`src/rtl/gray_step_sequencer.sv`:
```
// rtl/gray_step_sequencer.sv - command-driven Gray-code counter sequencer
// Accepts {start, dir, len} in IDLE, then steps the count once per unpaused cycle.
module gray_step_sequencer #(
    parameter int WIDTH = 4,
    parameter int LEN_W = 8
) (
    input  logic             clk,
    input  logic             rst_n,
    input  logic             cmd_valid,
    output logic             cmd_ready,
    input  logic [LEN_W-1:0] cmd_len,
    input  logic             cmd_dir,
    input  logic             cmd_load,
    input  logic [WIDTH-1:0] cmd_start_val,
    input  logic             pause,
    input  logic             abort,
    output logic [WIDTH-1:0] bin_out,
    output logic [WIDTH-1:0] gray_out,
    output logic             step,
    output logic             wrap,
    output logic             busy,
    output logic             done
);

    typedef enum logic [1:0] {
        S_IDLE = 2'd0,
        S_RUN  = 2'd1,
        S_DONE = 2'd2
    } state_t;

    localparam logic [WIDTH-1:0] BIN_MAX = '1;
    localparam logic [WIDTH-1:0] BIN_MIN = '0;
    localparam logic [LEN_W-1:0] LEN_ONE = LEN_W'(1);
    localparam logic [LEN_W-1:0] LEN_ZERO = '0;

    state_t           state_q, state_d;
    logic [WIDTH-1:0] bin_q, bin_d;
    logic [LEN_W-1:0] rem_q, rem_d;
    logic             dir_q, dir_d;
    logic             step_q, step_d;
    logic             wrap_q, wrap_d;

    always_ff @(posedge clk) begin
        if (!rst_n) begin
            state_q <= S_IDLE;
            bin_q   <= '0;
            rem_q   <= '0;
            dir_q   <= 1'b0;
            step_q  <= 1'b0;
            wrap_q  <= 1'b0;
        end else begin
            state_q <= state_d;
            bin_q   <= bin_d;
            rem_q   <= rem_d;
            dir_q   <= dir_d;
            step_q  <= step_d;
            wrap_q  <= wrap_d;
        end
    end

    always_comb begin
        state_d = state_q;
        bin_d   = bin_q;
        rem_d   = rem_q;
        dir_d   = dir_q;
        step_d  = 1'b0;
        wrap_d  = 1'b0;
        case (state_q)
            S_IDLE: begin
                if (cmd_valid) begin
                    dir_d = cmd_dir;
                    rem_d = cmd_len;
                    // A load only repositions the counter; it is not a step.
                    if (cmd_load) begin
                        bin_d = cmd_start_val;
                    end
                    state_d = (cmd_len != LEN_ZERO) ? S_RUN : S_DONE;
                end
            end
            S_RUN: begin
                // Abort outranks both pause and a pending final step.
                if (abort) begin
                    state_d = S_IDLE;
                end else if (!pause) begin
                    bin_d  = dir_q ? (bin_q + 1'b1) : (bin_q - 1'b1);
                    rem_d  = rem_q - 1'b1;
                    step_d = 1'b1;
                    wrap_d = dir_q ? (bin_q == BIN_MAX) : (bin_q == BIN_MIN);
                    if (rem_q == LEN_ONE) begin
                        state_d = S_DONE;
                    end
                end
            end
            S_DONE: begin
                state_d = S_IDLE;
            end
            default: begin
                state_d = S_IDLE;
            end
        endcase
    end

    assign cmd_ready = (state_q == S_IDLE);
    assign busy      = (state_q == S_RUN);
    assign done      = (state_q == S_DONE);
    assign bin_out   = bin_q;
    assign gray_out  = bin_q ^ (bin_q >> 1);
    assign step      = step_q;
    assign wrap      = wrap_q;

endmodule

```
`config.mk`:
```
export PLATFORM = asap7
export DESIGN_NAME = gray_step_sequencer
export DESIGN_NICKNAME = d
export VERILOG_FILES = /design/src/rtl/gray_step_sequencer.sv
export SDC_FILE = /design/constraint.sdc
export NUM_CORES = 1
export LEC_CHECK = 0
export BUFFER_PORTS_ARGS = -buffer_cell BUFx3_ASAP7_75t_R
export CORE_MARGIN = 2
export CORE_UTILIZATION = 40
export CORNER = TC
export DETAILED_ROUTE_END_ITERATION = 8
export HOLD_SLACK_MARGIN = 6.0
export PLACE_DENSITY = 0.66
export SETUP_SLACK_MARGIN = 5.0
export SYNTH_ARGS = -nofsm -noshare
export SYNTH_HDL_FRONTEND = slang
export SYNTH_SLANG_ARGS = --single-unit
```
`constraint.sdc`:
```
# times in ps, capacitances in fF
create_clock -name clk -period 230 [get_ports clk]
set_clock_uncertainty 5 [all_clocks]
set_input_delay 23 -clock clk [delete_from_list [all_inputs] [get_ports clk]]
set_output_delay 23 -clock clk [all_outputs]
set_load 10 [all_outputs]
```
==> out/metrics.yaml, run 1 <==
regArea_um2: 4.99
cp.arrival_ps: 274
final_cell_mix: "BUFx3, DFFHQNx1, INVx1"
criticalPathCategory: "flop to flop"
leakagePower_uw: 0.0271
cts-root-buf: "BUFx2"
area_growth_syn_to_layout_pct: 50.6
cp-start-kind: "flop"
timing.hold.ws_ps: 7.33
clockBufferDepth: 2
multiInputGateArea_um2: 10.7
dr.pass1.iters: 3
fp.dieArea_um2: 112
cts_buffers: 3
gp_congestion: 0.499
reg2reg_slack_ps: -12
worstMarginPinSlew_ps: 53.9
ys_seq_area_share_pct: 28.7
dp_hpwl_um: 330
worstReg2RegStart: "bin_out[0]"
rows: 23
fin_crit_sh_pct: 105
holdCritPathClass: "primary input to flop"
final_common_cell: "BUFx3"
max_slew_margin_pct: 83.2
outcome: "finished, violations left"
fin_ws_ps: -12.0
worstReg2RegEnd: "bin_out[2]"
drtIter0Drc: 29
clkSlewWorstSetupHoldPaths_ps: 33
die_w_um: 10.6
holdPathEnd: "rem_q[5]"
clkSinkCount: 17
syn_area_per_cell_um2: 0.119
diodes: 0
grt_first_pass_wirelength_um: 695
critPathRequiredTime_ps: 262
cts_tree: "built"
synth_nets: 165
wl_per_cell_um: 1.66
grt_pass1_vias: 1578
drc: 0
maxCapViolations: 0
finalSetupViolCount: 11
grt_setup_unrepaired: "true"
grt-ovfl-total: 0
dpl_worst_slack_ps: -15.5
fmax_mhz: 4130
design.core.area_um2: 40.2
finalHoldViolations: 0
ir_worst_vdd_uv: 3340
setup_tns_ps: -35.0
place_area_um2: 22.8
p_per_area_mw_per_mm2: 12200
worst-path-buf-inv: 2
detail-route-antenna-nets: 0
r2r_cells: 7
dr_total_vias: 1585
cp_slowest_stage_delay_ps: 64
start_util_pct: 42.9
h-tree-depth: 1
violations: "negative setup slack"
grt_max_degree: 20
netlist_area_um2: 17.3
portBuffers: 31
fillCellCount: 218
insertion_delay_ps: 46
layout-drive-gt1-share_pct: 59.2
syn-instance-count: 145
cp-end-kind: "flop"
fin_nets: 234
post-route-util_pct: 64.6
yosysUniqueCellTypes: 31
postLayoutCellArea_um2: 26.0
grt_util_all_layers_pct: 4.74
wl_um: 431
path_cells: "BUFx6f -> INVx8 -> FAx1 -> XNOR2x2 -> XNOR2x2 -> AO21x1 -> OA211x2"
cpLargestDelayFamily: "XOR/XNOR gates"
cp_max_fo: 2
cp_common_cell: "XNOR2x2"
synth_seq_cells: 17
holdPathStages: 3
slew_viol_final: 0
ios: 32
yosysWarnings: 1
dieHeight_um: 10.6
critPathSlowestCell: "DFFHQNx2"
post_drt_via_cell_ratio: 6.12
worstHoldStart: "cmd_len[5]"
period_needed_ps: 242
[area by class of cell]
cell class / count / share of cell area, %
multi-input cells: 96 / 41.0
repair buffers: 76 / 29.1
flip-flops and latches: 17 / 19.2
well taps: 46 / 5.16
inverters: 20 / 4.43
clock buffers: 4 / 1.12
[worst reg2reg max path, delay by kind of cell (launching register included)]
family	cells	stage delay [ps]
adders and majority gates	1	24
xor gates and xnor gates	2	69
AOI/OAI and AO/OA	2	42
buffers and inverters	2	29
DFF	1	64
[flip-flops by register name, indices dropped and copies added, names as in the netlist]
signal,count
rem_q,8
bin_out,4
state_q,2
dir_q,1
step,1
wrap,1
[power breakdown]
part,internal (uW),switching [uW],leakage (uW)
registers,97.8,6.26,0.00391
clock network,17.8,29.4,0.000273
logic,84.2,81.1,0.0229
[kinds of logic (layout without fill, tap and decap cells)]
group	count (synthesis)	in the layout	share of synthesized area [%]
buffers and inverters	32	100	10.8
XOR/XNOR	6	6	5.57
AND/OR/NAND/NOR	44	44	24.6
flip-flops	17	17	28.7
AO/OA/AOI/OAI	45	45	29.2
adder cells (fa/ha/maj)	1	1	1.18
[through the flow]
stage,std cells,power [uW]
6_report,259,317
3_3_place_gp,232,251
3_5_place_dp,232,252
5_1_grt,259,326
2_1_floorplan,145,218
4_1_cts,256,316
[how the worst max path moves through the flow]
stage,endpoint,cells after the start,slack [ps],start
after floorplan,bin_out[2],7,-19,bin_out[0]
after global placement,bin_out[2],6,-14,bin_out[0]
after detailed placement,bin_out[2],6,-16,bin_out[0]
after CTS,bin_out[2],7,-12,bin_out[0]
after global routing,bin_out[2],7,-19,bin_out[0]
final,bin_out[2],7,-12,bin_out[0]
[cell usage after synthesis, drive strengths merged]
cell type / count / share of area [%]
AND2: 8 / 4.1
AND3: 6 / 3.0
AND4: 6 / 3.6
AND5: 2 / 1.4
AO21: 7 / 3.5
AO22: 1 / 0.76
AO221: 3 / 2.6
AO32: 4 / 2.7
AO33: 1 / 0.84
AOI21: 6 / 4.1
BUF: 12 / 5.5
DFFHQN: 17 / 29
FA: 1 / 1.2
INV: 20 / 5.3
NAND2: 9 / 4.6
NAND3: 2 / 1.9
NOR2: 2 / 1.0
OA21: 12 / 7.1
OA211: 5 / 3.4
OAI21: 5 / 3.4
OAI22: 1 / 0.84
OR3: 5 / 2.5
OR4: 2 / 1.2
OR5: 2 / 1.4
XNOR2: 3 / 2.8
XOR2: 3 / 2.8
[timing repair]
item                       CTS  global route
cloned                       1             0
setup buffers               14             4
setup endpoints to repair   16            19
hold buffers                 5             1
pin swaps                   15             5
hold endpoints to repair     7             1
resized for setup           25             3
[layer usage]
metal	wire (um)	global-route usage [%]	share of wire, %	vias to the layer above
M7	0	0	0	-
M6	0	0	0	0
M5	19	1.53	4.4	0
M4	43	1.99	10	21
M3	207	9.81	48	82
M2	161	9.58	37	836
M1	-	-	-	646
Note: power is estimated with default switching activity, not from simulation.
==> run 2: changes to the inputs <==
--- a/config.mk
+++ b/config.mk
@@ -12,7 +12,7 @@
 export DETAILED_ROUTE_END_ITERATION = 8
 export HOLD_SLACK_MARGIN = 6.0
 export PLACE_DENSITY = 0.66
-export SETUP_SLACK_MARGIN = 5.0
+export SETUP_SLACK_MARGIN = 15.0
 export SYNTH_ARGS = -nofsm -noshare
 export SYNTH_HDL_FRONTEND = slang
 export SYNTH_SLANG_ARGS = --single-unit
==> run 2 against run 1 <==
The run still ends with negative setup slack unresolved. Maximum frequency is 0.94% lower. Wire length is 6.0% higher. Largest cell class unchanged. Highest routed layer unchanged. First-iteration DRC count is 41% lower. Register-to-register slack worse by 2 ps. Die area stayed put. Count of clock-buffer cells in the layout stayed put. Core utilization is 2.7 points higher. Sequential share of layout area is 0.82 points lower. Via count is 1.8% higher.
==> out/metrics.yaml, run 2 (same netlist as run 1, synthesis figures left out) <==
cp.arrival_ps: 278  # +5 ps
portBuffers: 31  # unchanged
cp-start-kind: "flop"
h-tree-depth: 1  # unchanged
cts-root-buf: "BUFx2"
grt_pass1_vias: 1584  # +0.38%
fmax_mhz: 4090  # -0.94%
wl_um: 457  # +6.0%
criticalPathCategory: "flop to flop"
ir_worst_vdd_uv: 3420  # +2.6%
cts_tree: "built"
post_drt_via_cell_ratio: 6.09  # -0.48%
slew_viol_final: 0  # unchanged
cp-end-kind: "flop"
wl_per_cell_um: 1.72  # +3.6%
regMostFlops: "rem_q"
violations: "negative setup slack"
fin_nets: 240  # +2.6%
maxCapViolations: 0  # unchanged
timing.hold.ws_ps: 7.72  # +0.389 ps
clkSinkCount: 17  # unchanged
worstMarginPinSlew_ps: 55.2  # +1.36 ps
finalHoldViolations: 0  # unchanged
drc: 0  # unchanged
dieHeight_um: 10.6  # unchanged
period_needed_ps: 244  # +2.30 ps
clockBufferDepth: 2  # unchanged
detail-route-antenna-nets: 0  # unchanged
max_slew_margin_pct: 82.7  # -0.42 points
cp_max_fo: 2  # unchanged
ios: 32  # unchanged
fin_crit_sh_pct: 106  # +1.0 points
layout-drive-gt1-share_pct: 60.7  # +1.6 points
fin_ws_ps: -14.3  # -2.30 ps
die_w_um: 10.6  # unchanged
grt_util_all_layers_pct: 5.02  # +0.27 points
final_cell_mix: "BUFx3, DFFHQNx1, INVx1"
dr.pass1.iters: 4  # +1
grt_setup_unrepaired: "true"
cts_buffers: 3  # unchanged
diodes: 0  # unchanged
dp_hpwl_um: 332  # +0.48%
area_growth_syn_to_layout_pct: 56.8
insertion_delay_ps: 47  # about the same
setup_tns_ps: -130  # -94.9 ps
drtIter0Drc: 17  # -41%
grt_first_pass_wirelength_um: 726  # +4.5%
dr_total_vias: 1614  # +1.8%
finalSetupViolCount: 16  # +5
fp.dieArea_um2: 112  # unchanged
leakagePower_uw: 0.0287  # +6.0%
rows: 23  # unchanged
critPathRequiredTime_ps: 264  # +3 ps
gp_congestion: 0.524  # +5.1%
start_util_pct: 42.9  # unchanged
grt_max_degree: 20  # unchanged
p_per_area_mw_per_mm2: 12600  # +3.8%
largest_reg_flops: 8  # unchanged
grt-ovfl-total: 0  # unchanged
holdCritPathClass: "primary input to flop"
design.core.area_um2: 40.2  # unchanged
clkSlewWorstSetupHoldPaths_ps: 35  # +2 ps
final_common_cell: "BUFx3"
outcome: "finished, violations left"
[run 2: cell types whose count changed in the layout (fill, tap and decap cells not counted), sizes merged]
cell,delta
BUF,+6
[run 2: repair_timing]
item                                    in CTS  in global routing
setup buffers                               16                  6
endpoints found under the hold margin        9                  0
endpoints found under the setup margin      22                 24
hold buffers                                 8                  0
gates cloned                                 1                  0
resized for setup                           29                 12
pin swaps                                   13                 11
[run 2: through the flow]
step | utilization (%) | cells | cell area [um2] | worst slack [ps] | total power (uW)
floorplan | - | 145 | 17.8 | -18.5 | 218
global placement | 56.1 | 231 | 22.6 | -12.4 | 249
detailed placement | 56.1 | 231 | 22.6 | -16.3 | 250
CTS | 65.0 | 260 | 26.2 | -13.3 | 333
global route | 67.3 | 265 | 27.1 | -21.2 | 351
finish | 67.3 | 265 | 27.1 | -14.3 | 342
[run 2: layer usage]
metal | global-route usage, % | wire (um) | up-vias | part of all wire, %
M7 | 0 | 0 | - | 0
M6 | 0 | 0 | 0 | 0
M5 | 1.49 | 15 | 0 | 3.3
M4 | 1.92 | 41 | 17 | 9.0
M3 | 10.3 | 224 | 86 | 49
M2 | 10.5 | 175 | 853 | 38
M1 | - | - | 658 | -
[run 2: layout make-up]
| cell class | count | area (um2) |
|---|---|---|
| inverters | 20 | 1.18 |
| fillers | 214 | 13.2 |
| repair buffers | 82 | 8.34 |
| well taps | 46 | 1.34 |
| multi-input cells | 96 | 10.8 |
| clock buffers | 4 | 0.423 |
| flip-flops and latches | 17 | 4.97 |
[run 2: power by group]
part / switching (uW) / internal (uW)
Clock: 30.8 / 31.7
Sequential: 5.87 / 97.6
Combinational: 85.2 / 91.2
Total: 122 / 220
[run 2: worst paths after layout]
kind         cells past startpoint    endpoint  slack [ps]        from
max                              7  bin_out[2]         -14  bin_out[0]
min                              3    rem_q[4]           8  cmd_len[4]
max reg2reg                      7  bin_out[2]         -14  bin_out[0]
min reg2reg                      2    rem_q[5]          70    rem_q[5]
[run 2: worst max-delay path, stage by stage, from the launching register on]
cell      delay (ps)
DFFHQNx2          66
BUFx6f            23
INVx8              7
FAx1              24
XNOR2x2           42
XNOR2x2           28
AO21x1            17
OA211x2           25
